The PDK used here is ASAP7 with modified .lib files: the timing, capacitance and power values were changed, while the .lef, .gds and wire RC files are unchanged. All results below are for the modified .lib, and differ from what the original PDK gives.

`config.mk`:
```
export PLATFORM = asap7
export DESIGN_NAME = maze_generator
export DESIGN_NICKNAME = d
export VERILOG_FILES = /design/src/rtl/maze_generator.sv
export SDC_FILE = /design/constraint.sdc
export NUM_CORES = 2
export LEC_CHECK = 0
export BC_NLDM_LIB_FILES = /design/modified/asap7sc7p5t_AO_RVT_FF_nldm_211120.lib /design/modified/asap7sc7p5t_INVBUF_RVT_FF_nldm_220122.lib /design/modified/asap7sc7p5t_OA_RVT_FF_nldm_211120.lib /design/modified/asap7sc7p5t_SIMPLE_RVT_FF_nldm_211120.lib /design/modified/asap7sc7p5t_SEQ_RVT_FF_nldm_220123.lib
export BUFFER_PORTS_ARGS = -buffer_cell BUFx3_ASAP7_75t_R
export CORE_MARGIN = 2
export CORE_UTILIZATION = 46
export CORNER = BC
export DETAILED_ROUTE_END_ITERATION = 8
export PLACE_DENSITY = 0.65
export SLEW_MARGIN = 20
export SYNTH_ARGS = -nofsm -noshare
export SYNTH_HDL_FRONTEND = slang
export SYNTH_SLANG_ARGS = --single-unit
export TNS_END_PERCENT = 30
```
`constraint.sdc`:
```
# times in ps, capacitances in fF
create_clock -name clk -period 1360 [get_ports clk]
set_clock_uncertainty 10 [all_clocks]
set_input_delay 68 -clock clk [delete_from_list [all_inputs] [get_ports clk]]
set_output_delay 68 -clock clk [all_outputs]
set_load 3 [all_outputs]
```
`src/rtl/maze_generator.sv`:
```
// Randomized depth-first maze carver: a 25x25 PATH/WALL image built with an
// explicit cell stack and a 16-bit LFSR, presented with a load strobe.
module maze_generator #(
  parameter logic [15:0] DEFAULT_SEED = 16'hACE1
) (
  input  logic         clk,
  input  logic         resetn,
  input  logic         start,
  input  logic [15:0]  seed,
  output logic [624:0] maze,
  output logic         load,
  output logic         busy
);

  typedef enum logic [2:0] {IDLE, INIT, CHECK, CARVE, POP, DONE} state_t;

  localparam logic [624:0] FIRST_CELL = 625'(1) << 26;

  state_t       state;
  logic [143:0] visited;
  logic [7:0]   stack [144];
  logic [7:0]   sp;
  logic [15:0]  lfsr;

  logic [7:0]   top, ci, cj, nbr;
  logic [3:0]   avail;
  logic [1:0]   dir;
  logic [9:0]   cell_bit, wall_bit, nbr_bit;
  logic         lfsr_fb;

  // First available direction scanning r, r+1, r+2, r+3 (mod 4).
  function automatic logic [1:0] pick(input logic [3:0] a, input logic [1:0] r);
    logic [1:0] d;
    pick = r;
    for (int k = 3; k >= 0; k--) begin
      d = r + 2'(k);
      if (a[d]) pick = d;
    end
  endfunction

  always_comb begin
    top      = (sp != 8'd0) ? stack[sp - 8'd1] : 8'd0;
    ci       = top % 8'd12;
    cj       = top / 8'd12;
    avail[0] = (cj != 8'd0)  && !visited[top - 8'd12];
    avail[1] = (ci != 8'd11) && !visited[top + 8'd1];
    avail[2] = (cj != 8'd11) && !visited[top + 8'd12];
    avail[3] = (ci != 8'd0)  && !visited[top - 8'd1];
    dir      = pick(avail, lfsr[1:0]);
    cell_bit = 10'(cj) * 10'd50 + 10'(ci) * 10'd2 + 10'd26;
    lfsr_fb  = lfsr[15] ^ lfsr[13] ^ lfsr[12] ^ lfsr[10];
    case (dir)
      2'd0:    begin wall_bit = cell_bit - 10'd25; nbr_bit = cell_bit - 10'd50; nbr = top - 8'd12; end
      2'd1:    begin wall_bit = cell_bit + 10'd1;  nbr_bit = cell_bit + 10'd2;  nbr = top + 8'd1;  end
      2'd2:    begin wall_bit = cell_bit + 10'd25; nbr_bit = cell_bit + 10'd50; nbr = top + 8'd12; end
      default: begin wall_bit = cell_bit - 10'd1;  nbr_bit = cell_bit - 10'd2;  nbr = top - 8'd1;  end
    endcase
  end

  // The start edge itself clears the image and seeds the search, so the
  // previous maze is gone right after a restart is accepted.
  always_ff @(posedge clk or negedge resetn) begin
    if (!resetn) begin
      state   <= IDLE;
      maze    <= '0;
      load    <= 1'b0;
      busy    <= 1'b0;
      sp      <= 8'd0;
      visited <= '0;
      lfsr    <= DEFAULT_SEED;
    end else begin
      case (state)
        IDLE, DONE: if (start) begin
          state   <= INIT;
          maze    <= FIRST_CELL;
          visited <= 144'd1;
          sp      <= 8'd1;
          lfsr    <= (seed == 16'd0) ? DEFAULT_SEED : seed;
          busy    <= 1'b1;
          load    <= 1'b0;
        end
        INIT: state <= CHECK;
        // An emptied stack is noticed here, which fixes the total at 576 cycles.
        CHECK: begin
          if (sp == 8'd0) begin
            state <= DONE;
            busy  <= 1'b0;
            load  <= 1'b1;
          end else if (|avail) begin
            state <= CARVE;
          end else begin
            state <= POP;
          end
        end
        CARVE: begin
          maze[wall_bit] <= 1'b1;
          maze[nbr_bit]  <= 1'b1;
          visited[nbr]   <= 1'b1;
          sp             <= sp + 8'd1;
          lfsr           <= {lfsr[14:0], lfsr_fb};
          state          <= CHECK;
        end
        POP: begin
          sp    <= sp - 8'd1;
          state <= CHECK;
        end
        default: state <= IDLE;
      endcase
    end
  end

  always_ff @(posedge clk) begin
    if ((state == IDLE || state == DONE) && start) stack[0] <= 8'd0;
    else if (state == CARVE)                       stack[sp] <= nbr;
  end

endmodule

```
`asap7_excerpts/config.mk`:
```
# From asap7/config.mk (excerpt)
# A value set with ?= is a default, which the design's own settings replace.
export DONT_USE_CELLS          = *x1p*_ASAP7* *xp*_ASAP7*
export DONT_USE_CELLS          += SDF* ICG*
export IO_PLACER_H             ?= M4
export IO_PLACER_V             ?= M5
export MIN_ROUTING_LAYER       ?= M2
export MIN_CLK_ROUTING_LAYER   ?= M4
export MAX_ROUTING_LAYER       ?= M7
```
`asap7_excerpts/tech.lef`:
```
# From asap7/lef/asap7_tech_1x_201209.lef (excerpt)
LAYER M1
  TYPE ROUTING ;
  DIRECTION VERTICAL ;
  PITCH 0.036 ;
  WIDTH 0.018 ;
END M1
LAYER M2
  TYPE ROUTING ;
  DIRECTION HORIZONTAL ;
  WIDTH 0.018 ;
  PITCH 0.045 0.036 ;
END M2
LAYER M3
  TYPE ROUTING ;
  DIRECTION VERTICAL ;
  PITCH 0.036 ;
  WIDTH 0.018 ;
END M3
LAYER M4
  TYPE ROUTING ;
  DIRECTION HORIZONTAL ;
  PITCH 0.048 ;
  WIDTH 0.024 ;
END M4
LAYER M5
  TYPE ROUTING ;
  DIRECTION VERTICAL ;
  PITCH 0.048 ;
  WIDTH 0.024 ;
END M5
LAYER M6
  TYPE ROUTING ;
  DIRECTION HORIZONTAL ;
  PITCH 0.064 ;
  WIDTH 0.032 ;
END M6
LAYER M7
  TYPE ROUTING ;
  DIRECTION VERTICAL ;
  PITCH 0.064 ;
  WIDTH 0.032 ;
  TYPE ROUTING ;
  DIRECTION VERTICAL ;
END M7
# From asap7/lef/asap7sc7p5t_28_R_1x_220121a.lef (excerpt)
SITE asap7sc7p5t
  CLASS CORE ;
  SIZE 0.054 BY 0.270 ;
END asap7sc7p5t
```
`asap7_excerpts/setRC.tcl`:
```
# From asap7/setRC.tcl (excerpt)
# kohm/um and fF/um, for estimates until the routed wires are extracted.
set_layer_rc -layer M2 -resistance 4.62311E-02 -capacitance 1.84542E-01
set_layer_rc -layer M3 -resistance 3.63251E-02 -capacitance 1.53955E-01
set_layer_rc -layer M4 -resistance 2.03083E-02 -capacitance 1.89434E-01
set_layer_rc -layer M5 -resistance 1.93005E-02 -capacitance 1.71593E-01
set_layer_rc -layer M6 -resistance 1.18619E-02 -capacitance 1.76146E-01
set_layer_rc -layer M7 -resistance 1.25311E-02 -capacitance 1.47030E-01
set_wire_rc -signal -resistance 3.23151E-02 -capacitance 1.73323E-01
set_wire_rc -clock -resistance 5.13971E-02 -capacitance 1.44549E-01
```
`asap7_excerpts/modified/cells.lib`:
```
/* modified .lib (not the original values) */
/* An excerpt, not the whole library; the values are the modified ones that the flow read. Cells:
   for some kinds of gate, the type with the most instances after synthesis. Some cells of the worst
   setup path after layout are included. Delay tables are given for some arcs of that path, cut to
   the rows and columns near its slews and loads. Where several tables fit an arc's edges, the
   slowest sets its delay; tables that set no delay on this path are left out. The other tables are
   samples, cut to their first index points. Units and nominal conditions, the same in each file,
   are given once. Other cells, attributes and tables are omitted. */
/* /design/modified/asap7sc7p5t_AO_RVT_FF_nldm_211120.lib (modified) */
library (asap7sc7p5t_AO_RVT_FF_nldm_211120) {
  delay_model : table_lookup;
  capacitive_load_unit (1,ff);
  leakage_power_unit : "1pW";
  time_unit : "1ps";
  voltage_unit : "1V";
  nom_voltage : 0.77;
  lu_table_template (delay_template_7x7_x1) {
    variable_1 : input_net_transition;
    variable_2 : total_output_net_capacitance;
  }
  power_lut_template (power_template_7x7_x1) {
    variable_1 : input_transition_time;
    variable_2 : total_output_net_capacitance;
  }
  cell (AO21x1_ASAP7_75t_R) {
    area : 0.08748;
    leakage_power () {
      value : 172.232;
    }
    pin (Y) {
      direction : output;
      function : "(A1 * A2) + (B)";
      internal_power () {
        related_pin : "B";
        when : "(!A1 * !A2)";
        rise_power (power_template_7x7_x1) {
          index_1 ("5, 10, 20");
          index_2 ("0.72, 1.44");
          values ( \
            "0.159441, 0.166941", \
            "0.151785, 0.157957", \
            "0.147302, 0.152897" \
          );
        }
      }
    }
    pin (A1) {
      direction : input;
      capacitance : 0.607608;
    }
    pin (A2) {
      direction : input;
      capacitance : 0.62149;
    }
    pin (B) {
      direction : input;
      capacitance : 0.621774;
    }
  }
  cell (AO21x2_ASAP7_75t_R) {
    area : 0.10206;
    pin (Y) {
      direction : output;
      function : "(A1 * A2) + (B)";
      timing () {
        related_pin : "A1";
        timing_sense : positive_unate;
        timing_type : combinational;
        cell_rise (delay_template_7x7_x1) {
          index_1 ("20, 40, 80");
          index_2 ("5.76, 11.52, 23.04");
          values ( \
            "32.3846, 42.8446, 63.0767", \
            "35.9357, 46.4731, 66.7438", \
            "40.8607, 51.5152, 71.919" \
          );
        }
      }
    }
    pin (A1) {
      direction : input;
      capacitance : 0.607242;
    }
    pin (A2) {
      direction : input;
      capacitance : 0.622847;
    }
    pin (B) {
      direction : input;
      capacitance : 0.623095;
    }
  }
}
/* /design/modified/asap7sc7p5t_INVBUF_RVT_FF_nldm_220122.lib (modified) */
library (asap7sc7p5t_INVBUF_RVT_FF_nldm_211120) {
  lu_table_template (delay_template_7x7_x1) {
    variable_1 : input_net_transition;
    variable_2 : total_output_net_capacitance;
  }
  cell (BUFx24_ASAP7_75t_R) {
    area : 0.4374;
    pin (Y) {
      direction : output;
      function : "A";
      timing () {
        related_pin : "A";
        timing_sense : positive_unate;
        timing_type : combinational;
        cell_fall (delay_template_7x7_x1) {
          index_1 ("20, 40, 80");
          index_2 ("46.08, 92.16, 184.32");
          values ( \
            "33.4931, 41.6793, 57.0077", \
            "40.3338, 48.5099, 63.8894", \
            "50.2869, 58.6937, 74.1523" \
          );
        }
      }
    }
    pin (A) {
      direction : input;
      capacitance : 2.73772;
    }
  }
  cell (BUFx2_ASAP7_75t_R) {
    area : 0.0729;
    leakage_power () {
      value : 99.1556;
    }
    pin (Y) {
      direction : output;
      function : "A";
    }
    pin (A) {
      direction : input;
      capacitance : 0.605894;
    }
  }
  cell (INVx1_ASAP7_75t_R) {
    area : 0.04374;
    leakage_power () {
      value : 47.2935;
    }
    pin (Y) {
      direction : output;
      function : "!A";
    }
    pin (A) {
      direction : input;
      capacitance : 0.656367;
    }
  }
  cell (INVx3_ASAP7_75t_R) {
    area : 0.0729;
    pin (Y) {
      direction : output;
      function : "!A";
      timing () {
        related_pin : "A";
        timing_sense : negative_unate;
        timing_type : combinational;
        cell_fall (delay_template_7x7_x1) {
          index_1 ("40, 80");
          index_2 ("11.52, 23.04");
          values ( \
            "32.3567, 47.9494", \
            "41.9395, 62.4587" \
          );
        }
      }
    }
    pin (A) {
      direction : input;
      capacitance : 1.88107;
    }
  }
}
/* /design/modified/asap7sc7p5t_OA_RVT_FF_nldm_211120.lib (modified) */
library (asap7sc7p5t_OA_RVT_FF_nldm_211120) {
  lu_table_template (delay_template_7x7_x1) {
    variable_1 : input_net_transition;
    variable_2 : total_output_net_capacitance;
  }
  cell (OA21x2_ASAP7_75t_R) {
    area : 0.10206;
    leakage_power () {
      value : 142.072;
    }
    pin (Y) {
      direction : output;
      function : "(A1 * B) + (A2 * B)";
    }
    pin (A1) {
      direction : input;
      capacitance : 0.618357;
    }
    pin (A2) {
      direction : input;
      capacitance : 0.64849;
    }
    pin (B) {
      direction : input;
      capacitance : 0.636321;
    }
  }
  cell (OAI22x1_ASAP7_75t_R) {
    area : 0.1458;
    pin (Y) {
      direction : output;
      function : "(!A1 * !A2) + (!B1 * !B2)";
      timing () {
        related_pin : "B1";
        timing_sense : negative_unate;
        timing_type : combinational;
        when : "(A1 * A2 * !B2)";
        cell_rise (delay_template_7x7_x1) {
          index_1 ("80, 160");
          index_2 ("0.72, 1.44, 2.88");
          values ( \
            "22.3442, 25.84, 31.8863", \
            "30.0849, 34.4007, 42.0143" \
          );
        }
      }
    }
    pin (A1) {
      direction : input;
      capacitance : 1.19764;
    }
    pin (A2) {
      direction : input;
      capacitance : 1.33519;
    }
    pin (B1) {
      direction : input;
      capacitance : 1.10439;
    }
    pin (B2) {
      direction : input;
      capacitance : 1.24926;
    }
  }
}
/* /design/modified/asap7sc7p5t_SIMPLE_RVT_FF_nldm_211120.lib (modified) */
library (asap7sc7p5t_SIMPLE_RVT_FF_nldm_250407) {
  lu_table_template (delay_template_7x7) {
    variable_1 : input_net_transition;
    variable_2 : total_output_net_capacitance;
  }
  power_lut_template (power_template_7x7) {
    variable_1 : input_transition_time;
    variable_2 : total_output_net_capacitance;
  }
  cell (AND2x2_ASAP7_75t_R) {
    area : 0.08748;
    cell_leakage_power : 139.826;
    leakage_power () {
      value : 139.826;
    }
    pin (Y) {
      direction : output;
      function : "(A * B)";
      timing () {
        related_pin : "A";
        timing_sense : positive_unate;
        timing_type : combinational;
        cell_rise (delay_template_7x7) {
          index_1 ("20, 40, 80");
          index_2 ("5.76, 11.52, 23.04");
          values ( \
            "33.9401, 45.0435, 66.514", \
            "37.6338, 48.8659, 70.3732", \
            "42.5841, 53.85, 75.4499" \
          );
        }
      }
    }
    pin (A) {
      direction : input;
      capacitance : 0.548561;
    }
    pin (B) {
      direction : input;
      capacitance : 0.559701;
    }
  }
  cell (FAx1_ASAP7_75t_R) {
    area : 0.20412;
    cell_leakage_power : 295.223;
    leakage_power () {
      value : 295.223;
    }
    pin (CON) {
      direction : output;
      function : "(!A * !B) + (!A * !CI) + (!B * !CI)";
      timing () {
        related_pin : "A";
        timing_sense : negative_unate;
        timing_type : combinational;
        when : "(B * !CI)";
        cell_rise (delay_template_7x7) {
          index_1 ("40, 80");
          index_2 ("2.88, 5.76");
          values ( \
            "30.9141, 44.5413", \
            "37.9045, 52.9564" \
          );
        }
      }
    }
    pin (SN) {
      direction : output;
      function : "(A * B * !CI) + (A * !B * CI) + (!A * B * CI) + (!A * !B * !CI)";
    }
    pin (A) {
      direction : input;
      capacitance : 1.77765;
    }
    pin (B) {
      direction : input;
      capacitance : 1.95052;
    }
    pin (CI) {
      direction : input;
      capacitance : 1.43662;
    }
  }
  cell (NAND2x1_ASAP7_75t_R) {
    area : 0.08748;
    cell_leakage_power : 105.153;
    leakage_power () {
      value : 105.153;
    }
    pin (Y) {
      direction : output;
      function : "(!A) + (!B)";
      timing () {
        related_pin : "B";
        timing_sense : negative_unate;
        timing_type : combinational;
        cell_rise (delay_template_7x7) {
          index_1 ("80, 160, 320");
          index_2 ("1.44, 2.88, 5.76");
          values ( \
            "26.991, 35.9005, 49.9749", \
            "37.5026, 49.3679, 67.8907", \
            "54.2394, 69.6482, 94.2104" \
          );
        }
      }
      internal_power () {
        related_pin : "B";
        rise_power (power_template_7x7) {
          index_1 ("5, 10");
          index_2 ("0.72, 1.44, 2.88");
          values ( \
            "0.515394, 0.563492, 0.607501", \
            "0.47007, 0.5118, 0.560338" \
          );
        }
      }
    }
    pin (A) {
      direction : input;
      capacitance : 0.830815;
    }
    pin (B) {
      direction : input;
      capacitance : 0.832023;
    }
  }
  cell (NOR2x1_ASAP7_75t_R) {
    area : 0.08748;
    cell_leakage_power : 88.9934;
    leakage_power () {
      value : 88.9934;
    }
    pin (Y) {
      direction : output;
      function : "(!A * !B)";
      timing () {
        related_pin : "A";
        timing_sense : negative_unate;
        timing_type : combinational;
        cell_fall (delay_template_7x7) {
          index_1 ("5, 10, 20, 40");
          index_2 ("1.44, 2.88, 5.76");
          values ( \
            "12.8638, 17.9258, 27.8536", \
            "15.1066, 20.1987, 30.1682", \
            "19.1876, 24.8193, 34.85", \
            "24.7955, 32.1145, 44.0522" \
          );
        }
      }
    }
    pin (A) {
      direction : input;
      capacitance : 0.958707;
    }
    pin (B) {
      direction : input;
      capacitance : 0.971687;
    }
  }
  cell (OR3x1_ASAP7_75t_R) {
    area : 0.08748;
    cell_leakage_power : 137.605;
    leakage_power () {
      value : 137.605;
    }
    pin (Y) {
      direction : output;
      function : "(A) + (B) + (C)";
      timing () {
        related_pin : "B";
        timing_sense : positive_unate;
        timing_type : combinational;
        cell_fall (delay_template_7x7) {
          index_1 ("40, 80, 160");
          index_2 ("5.76, 11.52, 23.04");
          values ( \
            "50.6992, 67.8996, 101.336", \
            "57.9243, 75.3389, 108.948", \
            "69.7655, 87.2275, 120.889" \
          );
        }
      }
    }
    pin (A) {
      direction : input;
      capacitance : 0.490271;
    }
    pin (B) {
      direction : input;
      capacitance : 0.45989;
    }
    pin (C) {
      direction : input;
      capacitance : 0.484701;
    }
  }
  cell (TIEHIx1_ASAP7_75t_R) {
    area : 0.04374;
    cell_leakage_power : 1.66915;
    leakage_power () {
      value : 1.66915;
    }
    pin (H) {
      direction : output;
      function : "1";
    }
  }
  cell (XNOR2x2_ASAP7_75t_R) {
    area : 0.16038;
    cell_leakage_power : 319.536;
    leakage_power () {
      value : 319.536;
    }
    pin (Y) {
      direction : output;
      function : "(A * B) + (!A * !B)";
      timing () {
        related_pin : "B";
        timing_sense : positive_unate;
        timing_type : combinational;
        when : "A";
        cell_fall (delay_template_7x7) {
          index_1 ("20, 40, 80");
          index_2 ("5.76, 11.52");
          values ( \
            "43.7377, 55.0194", \
            "49.4424, 60.8232", \
            "58.0044, 69.6329" \
          );
        }
      }
    }
    pin (A) {
      direction : input;
      capacitance : 1.04977;
    }
    pin (B) {
      direction : input;
      capacitance : 0.98391;
    }
  }
}
/* /design/modified/asap7sc7p5t_SEQ_RVT_FF_nldm_220123.lib (modified) */
library (asap7sc7p5t_SEQ_RVT_FF_nldm_220123) {
  lu_table_template (delay_template_7x7) {
    variable_1 : input_net_transition;
    variable_2 : total_output_net_capacitance;
  }
  power_lut_template (passive_power_template_7x1) {
    variable_1 : input_transition_time;
  }
  cell (DFFASRHQNx1_ASAP7_75t_R) {
    area : 0.37908;
    pin (QN) {
      direction : output;
      function : "IQN";
      timing () {
        related_pin : "CLK";
        timing_sense : non_unate;
        timing_type : rising_edge;
        cell_fall (delay_template_7x7) {
          index_1 ("5, 10, 20");
          index_2 ("2.88, 5.76");
          values ( \
            "45.8215, 55.2621", \
            "47.3286, 56.7664", \
            "50.0771, 59.5154" \
          );
        }
      }
    }
    pin (CLK) {
      direction : input;
      capacitance : 0.493089;
    }
    pin (D) {
      direction : input;
      capacitance : 0.61096;
    }
    pin (RESETN) {
      direction : input;
      capacitance : 0.786851;
    }
    pin (SETN) {
      direction : input;
      capacitance : 1.14117;
    }
    ff (IQN,IQNN) {
      clear : "!SETN";
      clocked_on : "CLK";
      next_state : "!D";
      preset : "!RESETN";
    }
  }
  cell (DFFHQNx1_ASAP7_75t_R) {
    area : 0.2916;
    leakage_power () {
      value : 236.596;
    }
    pin (QN) {
      direction : output;
      function : "IQN";
    }
    pin (CLK) {
      direction : input;
      capacitance : 0.51157;
      internal_power () {
        when : "(!D * !QN)";
        fall_power (passive_power_template_7x1) {
          index_1 ("5, 10");
          values ( \
            "0.817531, 0.810932" \
          );
        }
      }
    }
    pin (D) {
      direction : input;
      capacitance : 0.608923;
    }
    ff (IQN,IQNN) {
      clocked_on : "CLK";
      next_state : "!D";
    }
  }
}
```
Results with the modified .lib:
**Cells and area after synthesis, for the excerpt's cell types**

Instances and area:

| cell type | count | area of all instances (um2) |
|---|---|---|
| INVx1 | 1227 | 53.669 |
| AO21x1 | 1156 | 101.127 |
| DFFHQNx1 | 1152 | 335.923 |
| NAND2x1 | 975 | 85.293 |
| BUFx2 | 870 | 63.423 |
| DFFASRHQNx1 | 798 | 302.506 |
| OA21x2 | 640 | 65.318 |
| NOR2x1 | 613 | 53.625 |
| OAI22x1 | 446 | 65.027 |
| AND2x2 | 445 | 38.929 |
| OR3x1 | 311 | 27.206 |
| XNOR2x2 | 69 | 11.066 |
| FAx1 | 7 | 1.429 |
| AO21x2 | 2 | 0.204 |
| INVx3 | 1 | 0.073 |
| TIEHIx1 | 1 | 0.044 |
| types not in the excerpt (38) | 1781 | 209.558 |
| all cells | 10494 | 1414.420 |

**Slew, load and delay along the final worst setup path**

Loads are pin plus wire capacitance. Wire resistance can move a delay away from a plain table lookup.

- Path kind: flip-flop to flip-flop
- Launch clock arrival: 118.8 ps

Arc by arc:

| cell type | arc | edge in and out | wire delay to the input (ps) | input transition (ps) | load (fF) | cell delay (ps) | output arrival (ps) |
|---|---|---|---|---|---|---|---|
| DFFASRHQNx1 | CLK->QN | rise->fall | 0.0 | 19.3 | 2.92 | 50.0 | 168.7 |
| BUFx6f | A->Y | fall->fall | 0.1 | 26.8 | 36.88 | 29.2 | 198.1 |
| BUFx6f | A->Y | fall->fall | 4.4 | 46.1 | 85.60 | 33.9 | 236.3 |
| NAND2x1 | B->Y | fall->rise | 65.1 | 215.5 | 1.66 | 45.3 | 346.7 |
| OA211x2 | B->Y | rise->rise | 0.3 | 51.0 | 0.50 | 29.2 | 376.2 |
| OR3x1 | B->Y | rise->rise | 0.0 | 12.0 | 1.09 | 16.8 | 393.0 |
| AND3x1 | C->Y | rise->rise | 0.1 | 13.4 | 2.78 | 34.6 | 427.7 |
| OA33x2 | B1->Y | rise->rise | 1.0 | 30.7 | 5.07 | 36.1 | 464.8 |
| AOI211x1 | A2->Y | rise->fall | 2.4 | 26.0 | 4.62 | 44.3 | 511.5 |
| AO211x2 | C->Y | fall->fall | 0.4 | 69.5 | 13.89 | 56.7 | 568.6 |
| BUFx24 | A->Y | fall->fall | 6.0 | 59.0 | 81.12 | 39.8 | 614.4 |
| AND2x2 | B->Y | fall->fall | 59.1 | 187.0 | 0.67 | 57.4 | 730.8 |
| [... 7 more ...] | n/a | n/a | n/a | n/a | n/a | n/a | n/a |
| AO21x2 | A1->Y | rise->rise | 0.5 | 59.5 | 8.30 | 42.4 | 1018.3 |
| AND2x2 | A->Y | rise->rise | 1.5 | 40.4 | 12.19 | 48.3 | 1068.2 |
| INVx3 | A->Y | rise->fall | 3.2 | 60.5 | 15.96 | 40.0 | 1111.3 |
| FAx1 | A->CON | fall->rise | 9.2 | 71.5 | 4.21 | 43.2 | 1163.7 |
| AND3x1 | A->Y | rise->rise | 0.2 | 70.8 | 2.04 | 44.0 | 1207.9 |
| AND2x2 | B->Y | rise->rise | 0.3 | 25.2 | 1.23 | 26.9 | 1235.1 |
| OA211x2 | A1->Y | rise->rise | 0.1 | 11.7 | 1.03 | 23.1 | 1258.2 |
| NOR2x1 | A->Y | rise->fall | 0.1 | 11.0 | 2.07 | 17.7 | 1276.0 |
| XNOR2x2 | B->Y | fall->fall | 0.2 | 22.3 | 9.93 | 51.6 | 1327.7 |
| OR3x1 | B->Y | fall->fall | 2.0 | 48.5 | 6.97 | 55.5 | 1385.3 |
| BUFx3 | A->Y | fall->fall | 0.6 | 51.7 | 36.14 | 44.1 | 1430.0 |
| OAI22x1 | B1->Y | fall->rise | 27.1 | 113.6 | 0.71 | 25.5 | 1482.7 |

- Arrival time: 1482.7 ps
- Required time: 1442.0 ps
- Setup slack: -40.8 ps

Results with the modified .lib:
==> report_table.html <==
<table>
<tr><th>Metric</th><th>Value</th></tr>
<tr><th colspan="2">Timing</th></tr>
<tr><td>Setup repair after global routing missed its margin</td><td>no</td></tr>
<tr><td>Hold Violations, Final</td><td>0</td></tr>
<tr><td>Number of endpoints failing setup at the final stage</td><td>257</td></tr>
<tr><td>Shortest clock period the worst path allows after layout</td><td>1401 ps</td></tr>
<tr><td>Final Slew Violations</td><td>0</td></tr>
<tr><td>Final sum of negative setup slack</td><td>-3125 ps</td></tr>
<tr><td>Worst slew pin tran</td><td>297 ps</td></tr>
<tr><td>Period utilization</td><td>103%</td></tr>
<tr><td>Setup WS post-layout</td><td>-40.8 ps</td></tr>
<tr><td>Highest clock rate</td><td>714 MHz</td></tr>
<tr><td>Max-slew headroom</td><td>7.30%</td></tr>
<tr><td>Worst hold margin</td><td>19.0 ps</td></tr>
<tr><th colspan="2">Yosys</th></tr>
<tr><td>Commonest register cell after synthesis</td><td>DFFHQNx1</td></tr>
<tr><td>Share of the synthesized area in compound gates (AO/OA/AOI/OAI)</td><td>27.0%</td></tr>
<tr><td>Sequential area share after synthesis</td><td>45.1%</td></tr>
<tr><td>Mean post-synth cell area</td><td>0.135 um2</td></tr>
<tr><td>Post-synthesis share of cell area spent on xor and xnor gates</td><td>0.921%</td></tr>
<tr><td>Gate count after technology mapping</td><td>10494</td></tr>
<tr><td>Dominant combinational cell family by area after synthesis</td><td>compound AO/OA/AOI/OAI gates</td></tr>
<tr><td>Simple logic cell fraction of the synthesized area</td><td>18.0%</td></tr>
<tr><td>Number of unique standard cell types used by synthesis</td><td>54</td></tr>
<tr><td>Adder and majority cell fraction of the synthesized area</td><td>0.110%</td></tr>
<tr><td>Cell area after synthesis</td><td>1410 um2</td></tr>
<tr><td>Number of synthesized register bits</td><td>1950</td></tr>
<tr><td>Syn. warnings</td><td>1</td></tr>
<tr><td>Async set-reset flop share out of synthesis</td><td>40.9%</td></tr>
<tr><th colspan="2">Route</th></tr>
<tr><td>Wirelength per Cell</td><td>3.48 um</td></tr>
<tr><td>Final WL</td><td>42000 um</td></tr>
<tr><td>Via count of the routed design</td><td>106180</td></tr>
<tr><td>Amount of wire on M3 after detailed routing</td><td>19800 um</td></tr>
<tr><td>Number of optimization iterations in the first detailed-route pass</td><td>5</td></tr>
<tr><td>Average via count per standard cell</td><td>8.81</td></tr>
<tr><td>DRT iter0 DRCs</td><td>3092</td></tr>
<tr><td>M4 routed WL</td><td>6370 um</td></tr>
<tr><td>WL M2</td><td>14600 um</td></tr>
<tr><td>Post-detailed-route count of antenna-violating nets</td><td>0</td></tr>
<tr><td>Top routing layer used</td><td>M7</td></tr>
<tr><td>DRC errors left</td><td>0</td></tr>
<tr><th colspan="2">Die</th></tr>
<tr><td>Die area</td><td>3530 um2</td></tr>
<tr><td>Number of core rows</td><td>204</td></tr>
<tr><td>Die boundary height</td><td>59.5 um</td></tr>
<tr><td>Core area</td><td>3050 um2</td></tr>
<tr><td>Number of top-level design ports</td><td>646</td></tr>
<tr><td>Effective utilization at floorplan</td><td>46.4%</td></tr>
<tr><td>Width of the chip</td><td>59.5 um</td></tr>
<tr><th colspan="2">Final layout</th></tr>
<tr><td>Antenna Cells</td><td>0</td></tr>
<tr><td>Most common library cell in the layout ignoring fill and taps</td><td>INVx1</td></tr>
<tr><td>Net count reported at finish</td><td>11383</td></tr>
<tr><td>Cell area after layout</td><td>1540 um2</td></tr>
<tr><td>Area growth from synthesis to layout</td><td>8.78%</td></tr>
<tr><td>Filler cell count</td><td>14797</td></tr>
<tr><td>Highest-count cells in the layout ignoring fill and taps</td><td>1226 x INVx1, 1153 x AO21x1, 1152 x DFFHQNx1</td></tr>
<tr><td>Fraction of final layout cells sized beyond drive strength 1</td><td>26.8%</td></tr>
<tr><td>Number of cells in the finished layout apart from fillers</td><td>12053</td></tr>
<tr><th colspan="2">Clock tree</th></tr>
<tr><td>Maximum count of clock buffers along a single path</td><td>4</td></tr>
<tr><td>Clock-pin slew of the registers on the worst-case setup and hold paths</td><td>19 ps</td></tr>
<tr><td>CTS tree</td><td>done</td></tr>
<tr><td>Later-pin clock latency in the skew report</td><td>122 ps</td></tr>
<tr><td>Sinks on Clock Net</td><td>1950</td></tr>
<tr><td>CTS root buffer</td><td>BUFx16f</td></tr>
<tr><td>Number of buffers created by CTS</td><td>101</td></tr>
<tr><td>H-tree level count</td><td>3</td></tr>
<tr><th colspan="2">Pwr</th></tr>
<tr><td>Combinational share of power</td><td>1.0%</td></tr>
<tr><td>Fraction of power consumed by the clock network</td><td>57.3%</td></tr>
<tr><td>Pint</td><td>0.00426 W</td></tr>
<tr><td>Switching portion of total power</td><td>16.6%</td></tr>
<tr><td>Power density cells</td><td>3320 nW/um2</td></tr>
<tr><td>Leak</td><td>1640 nW</td></tr>
<tr><td>IR Drop Worst-Case VDD</td><td>2.41 mV</td></tr>
<tr><td>Sequential cell fraction of total power</td><td>41.6%</td></tr>
<tr><td>Net switching power</td><td>0.000849 W</td></tr>
<tr><th colspan="2">Critical path</th></tr>
<tr><td>R2r worst-path depth</td><td>30</td></tr>
<tr><td>Crit path max fanout</td><td>104</td></tr>
<tr><td>Top Family by Delay on Critical Path</td><td>compound AO/OA/AOI/OAI gates</td></tr>
<tr><td>Standard cell with the maximum stage delay on the critical path</td><td>AND2x2</td></tr>
<tr><td>Worst-case register-to-register setup slack</td><td>-41 ps</td></tr>
<tr><td>Crit path buf inv count</td><td>5</td></tr>
<tr><td>Slowest cell delay on critical path</td><td>57 ps</td></tr>
<tr><td>Worst R2R Start</td><td>sp[1]</td></tr>
<tr><td>Data arrival time at the worst-slack endpoint</td><td>1483 ps</td></tr>
<tr><td>Endpoint required time on the critical path</td><td>1442 ps</td></tr>
<tr><td>Critical Path Sink Type</td><td>flip-flop</td></tr>
<tr><td>Kind of critical path</td><td>reg2reg</td></tr>
<tr><td>Launching element type of the critical path</td><td>flip-flop</td></tr>
<tr><td>End of the worst register-to-register path</td><td>maze[557]</td></tr>
<tr><th colspan="2">Min path</th></tr>
<tr><td>Path class of the lowest-slack min-delay path</td><td>in2async</td></tr>
<tr><th colspan="2">Placement</th></tr>
<tr><td>Placed cell count</td><td>11777</td></tr>
<tr><td>HPWL after DPL</td><td>28400 um</td></tr>
<tr><td># port buffers</td><td>645</td></tr>
<tr><td>Placement Cell Area</td><td>1470 um2</td></tr>
<tr><td>RePlAce Congestion</td><td>0.628</td></tr>
<tr><th colspan="2">Global route</th></tr>
<tr><td>Overflow after GRT</td><td>0</td></tr>
<tr><td>Number of global-route vias before repair</td><td>87913</td></tr>
<tr><td>Total Routing Usage GR</td><td>13.5%</td></tr>
<tr><td>Maximum number of pins on one net before global-route repair</td><td>179</td></tr>
<tr><td>Wire length of the first global-routing pass</td><td>59000 um</td></tr>
<tr><th colspan="2">Run status</th></tr>
<tr><td>Run status</td><td>finished, violations left</td></tr>
<tr><td>Violated checks</td><td>negative setup slack</td></tr>
<tr><th colspan="2">Flow run</th></tr>
<tr><td>Max-Cap Viols</td><td>0</td></tr>
</table>
power by group through the flow:
stage	combinational (W)	sequential [W]	clock [W]
after detailed placement	0.0000438	0.00220	0
after CTS	0.0000483	0.00213	0.00294
after global placement	0.0000436	0.00220	0
after floorplan	0.0000210	0.00220	0
after global routing	0.0000554	0.00212	0.00300
final	0.0000519	0.00213	0.00293
sequential cells by signal, summed over array words and instances, names as in the netlist:
register / count
stack: 1152
load: 1
maze: 625
lfsr: 16
sp: 8
busy: 1
visited: 144
state: 3
cells in the mapped netlist, types with 6 or more instances:
library cell  count  area [um2]
AOI21x1          42        4.90
BUFx4f            7       0.816
BUFx2           870        63.4
AO31x2            6        1.40
AOI221x1         20        4.08
OAI22x1         446        65.0
OR3x1           311        27.2
NOR2x1          613        53.6
AOI22x1          20        2.92
AO211x2          16        3.73
OA211x2         595        69.4
AOI211x1         25        4.37
OA22x2           12        1.75
OR4x1            90        9.19
BUFx3            78        6.82
OR2x2            79        6.91
NOR3x1           11        1.76
AO22x1           30        3.94
OA31x2           18        3.94
OAI21x1          42        4.90
DFFHQNx1       1152         336
OA21x2          640        65.3
DFFASRHQNx1     798         303
INVx1          1227        53.7
AO32x1          233        27.2
FAx1              7        1.43
AO33x2           11        1.60
NAND2x1         975        85.3
XNOR2x2          69        11.1
NAND3x1          17        2.73
AND5x1           17        1.98
XOR2x2           10        1.60
AND3x1          209        18.3
AO21x1         1156         101
AO221x1          88        12.8
OR5x1            14        1.63
AND2x2          445        38.9
AND4x1           58        5.92
worst max-delay path by stage:
| stage | startpoint | to | cells past startpoint |
|---|---|---|---|
| CTS | sp[0] | stack[112][1] | 24 |
| finish | sp[1] | maze[557] | 30 |
| global route | sp[1] | maze[557] | 30 |
| floorplan | sp[0] | maze[326] | 32 |
| global placement | sp[0] | stack[87][1] | 24 |
| detailed placement | sp[0] | maze[8] | 25 |
metal layers:
metal / vias to the layer above / track usage [%]
M3: 9227 / 26.7
M7: - / 0.0682
M1: 36569 / -
M2: 59531 / 32.1
M5: 8 / 2.34
M6: 4 / 0.00173
M4: 841 / 4.91
per-stage QoR:
| step | setup WS [ps] | util, % | total power [W] |
|---|---|---|---|
| 2_1_floorplan | 319 | - | 0.00222 |
| 3_3_place_gp | 14.2 | 48.3 | 0.00225 |
| 3_5_place_dp | 1.60 | 48.3 | 0.00225 |
| 4_1_cts | 8.59 | 50.3 | 0.00511 |
| 5_1_grt | 0.300 | 50.5 | 0.00518 |
| 6_report | -40.8 | 50.5 | 0.00511 |
final cells by class:
cell class | count | area, um2 | area share, %
clock buffer | 146 | 51.5 | 3.34
timing repair buffer | 922 | 84.3 | 5.48
sequential | 1950 | 638 | 41.5
tap | 614 | 17.9 | 1.16
inverter | 1231 | 54.0 | 3.51
multi-input combinational | 6353 | 652 | 42.4
clock inverter | 39 | 5.37 | 0.349
tie | 798 | 34.9 | 2.27
tightest hold or removal path, stage by stage:
cell    delay (ps)
BUFx2           11
BUFx2           14
BUFx2           14
BUFx2           14
BUFx12          19
BUFx8           29
what timing repair did:
| action | in CTS | in global routing |
|---|---|---|
| endpoints found under the setup margin | 45 | 608 |
| pin swaps | 1 | 3 |
| endpoints found under the hold margin | 205 | 1 |
| setup buffers | 1 | 18 |
| hold buffers | 65 | 1 |
kinds of logic after synthesis:
family | count (synthesis)
and+or+nand+nor | 2847
xor gates and xnor gates | 81
DFF | 1950
other | 1
adders and majority gates | 8
AOI/OAI and AO/OA | 3417
buffers and inverters | 2190
Power figures use the tool's default switching activity.
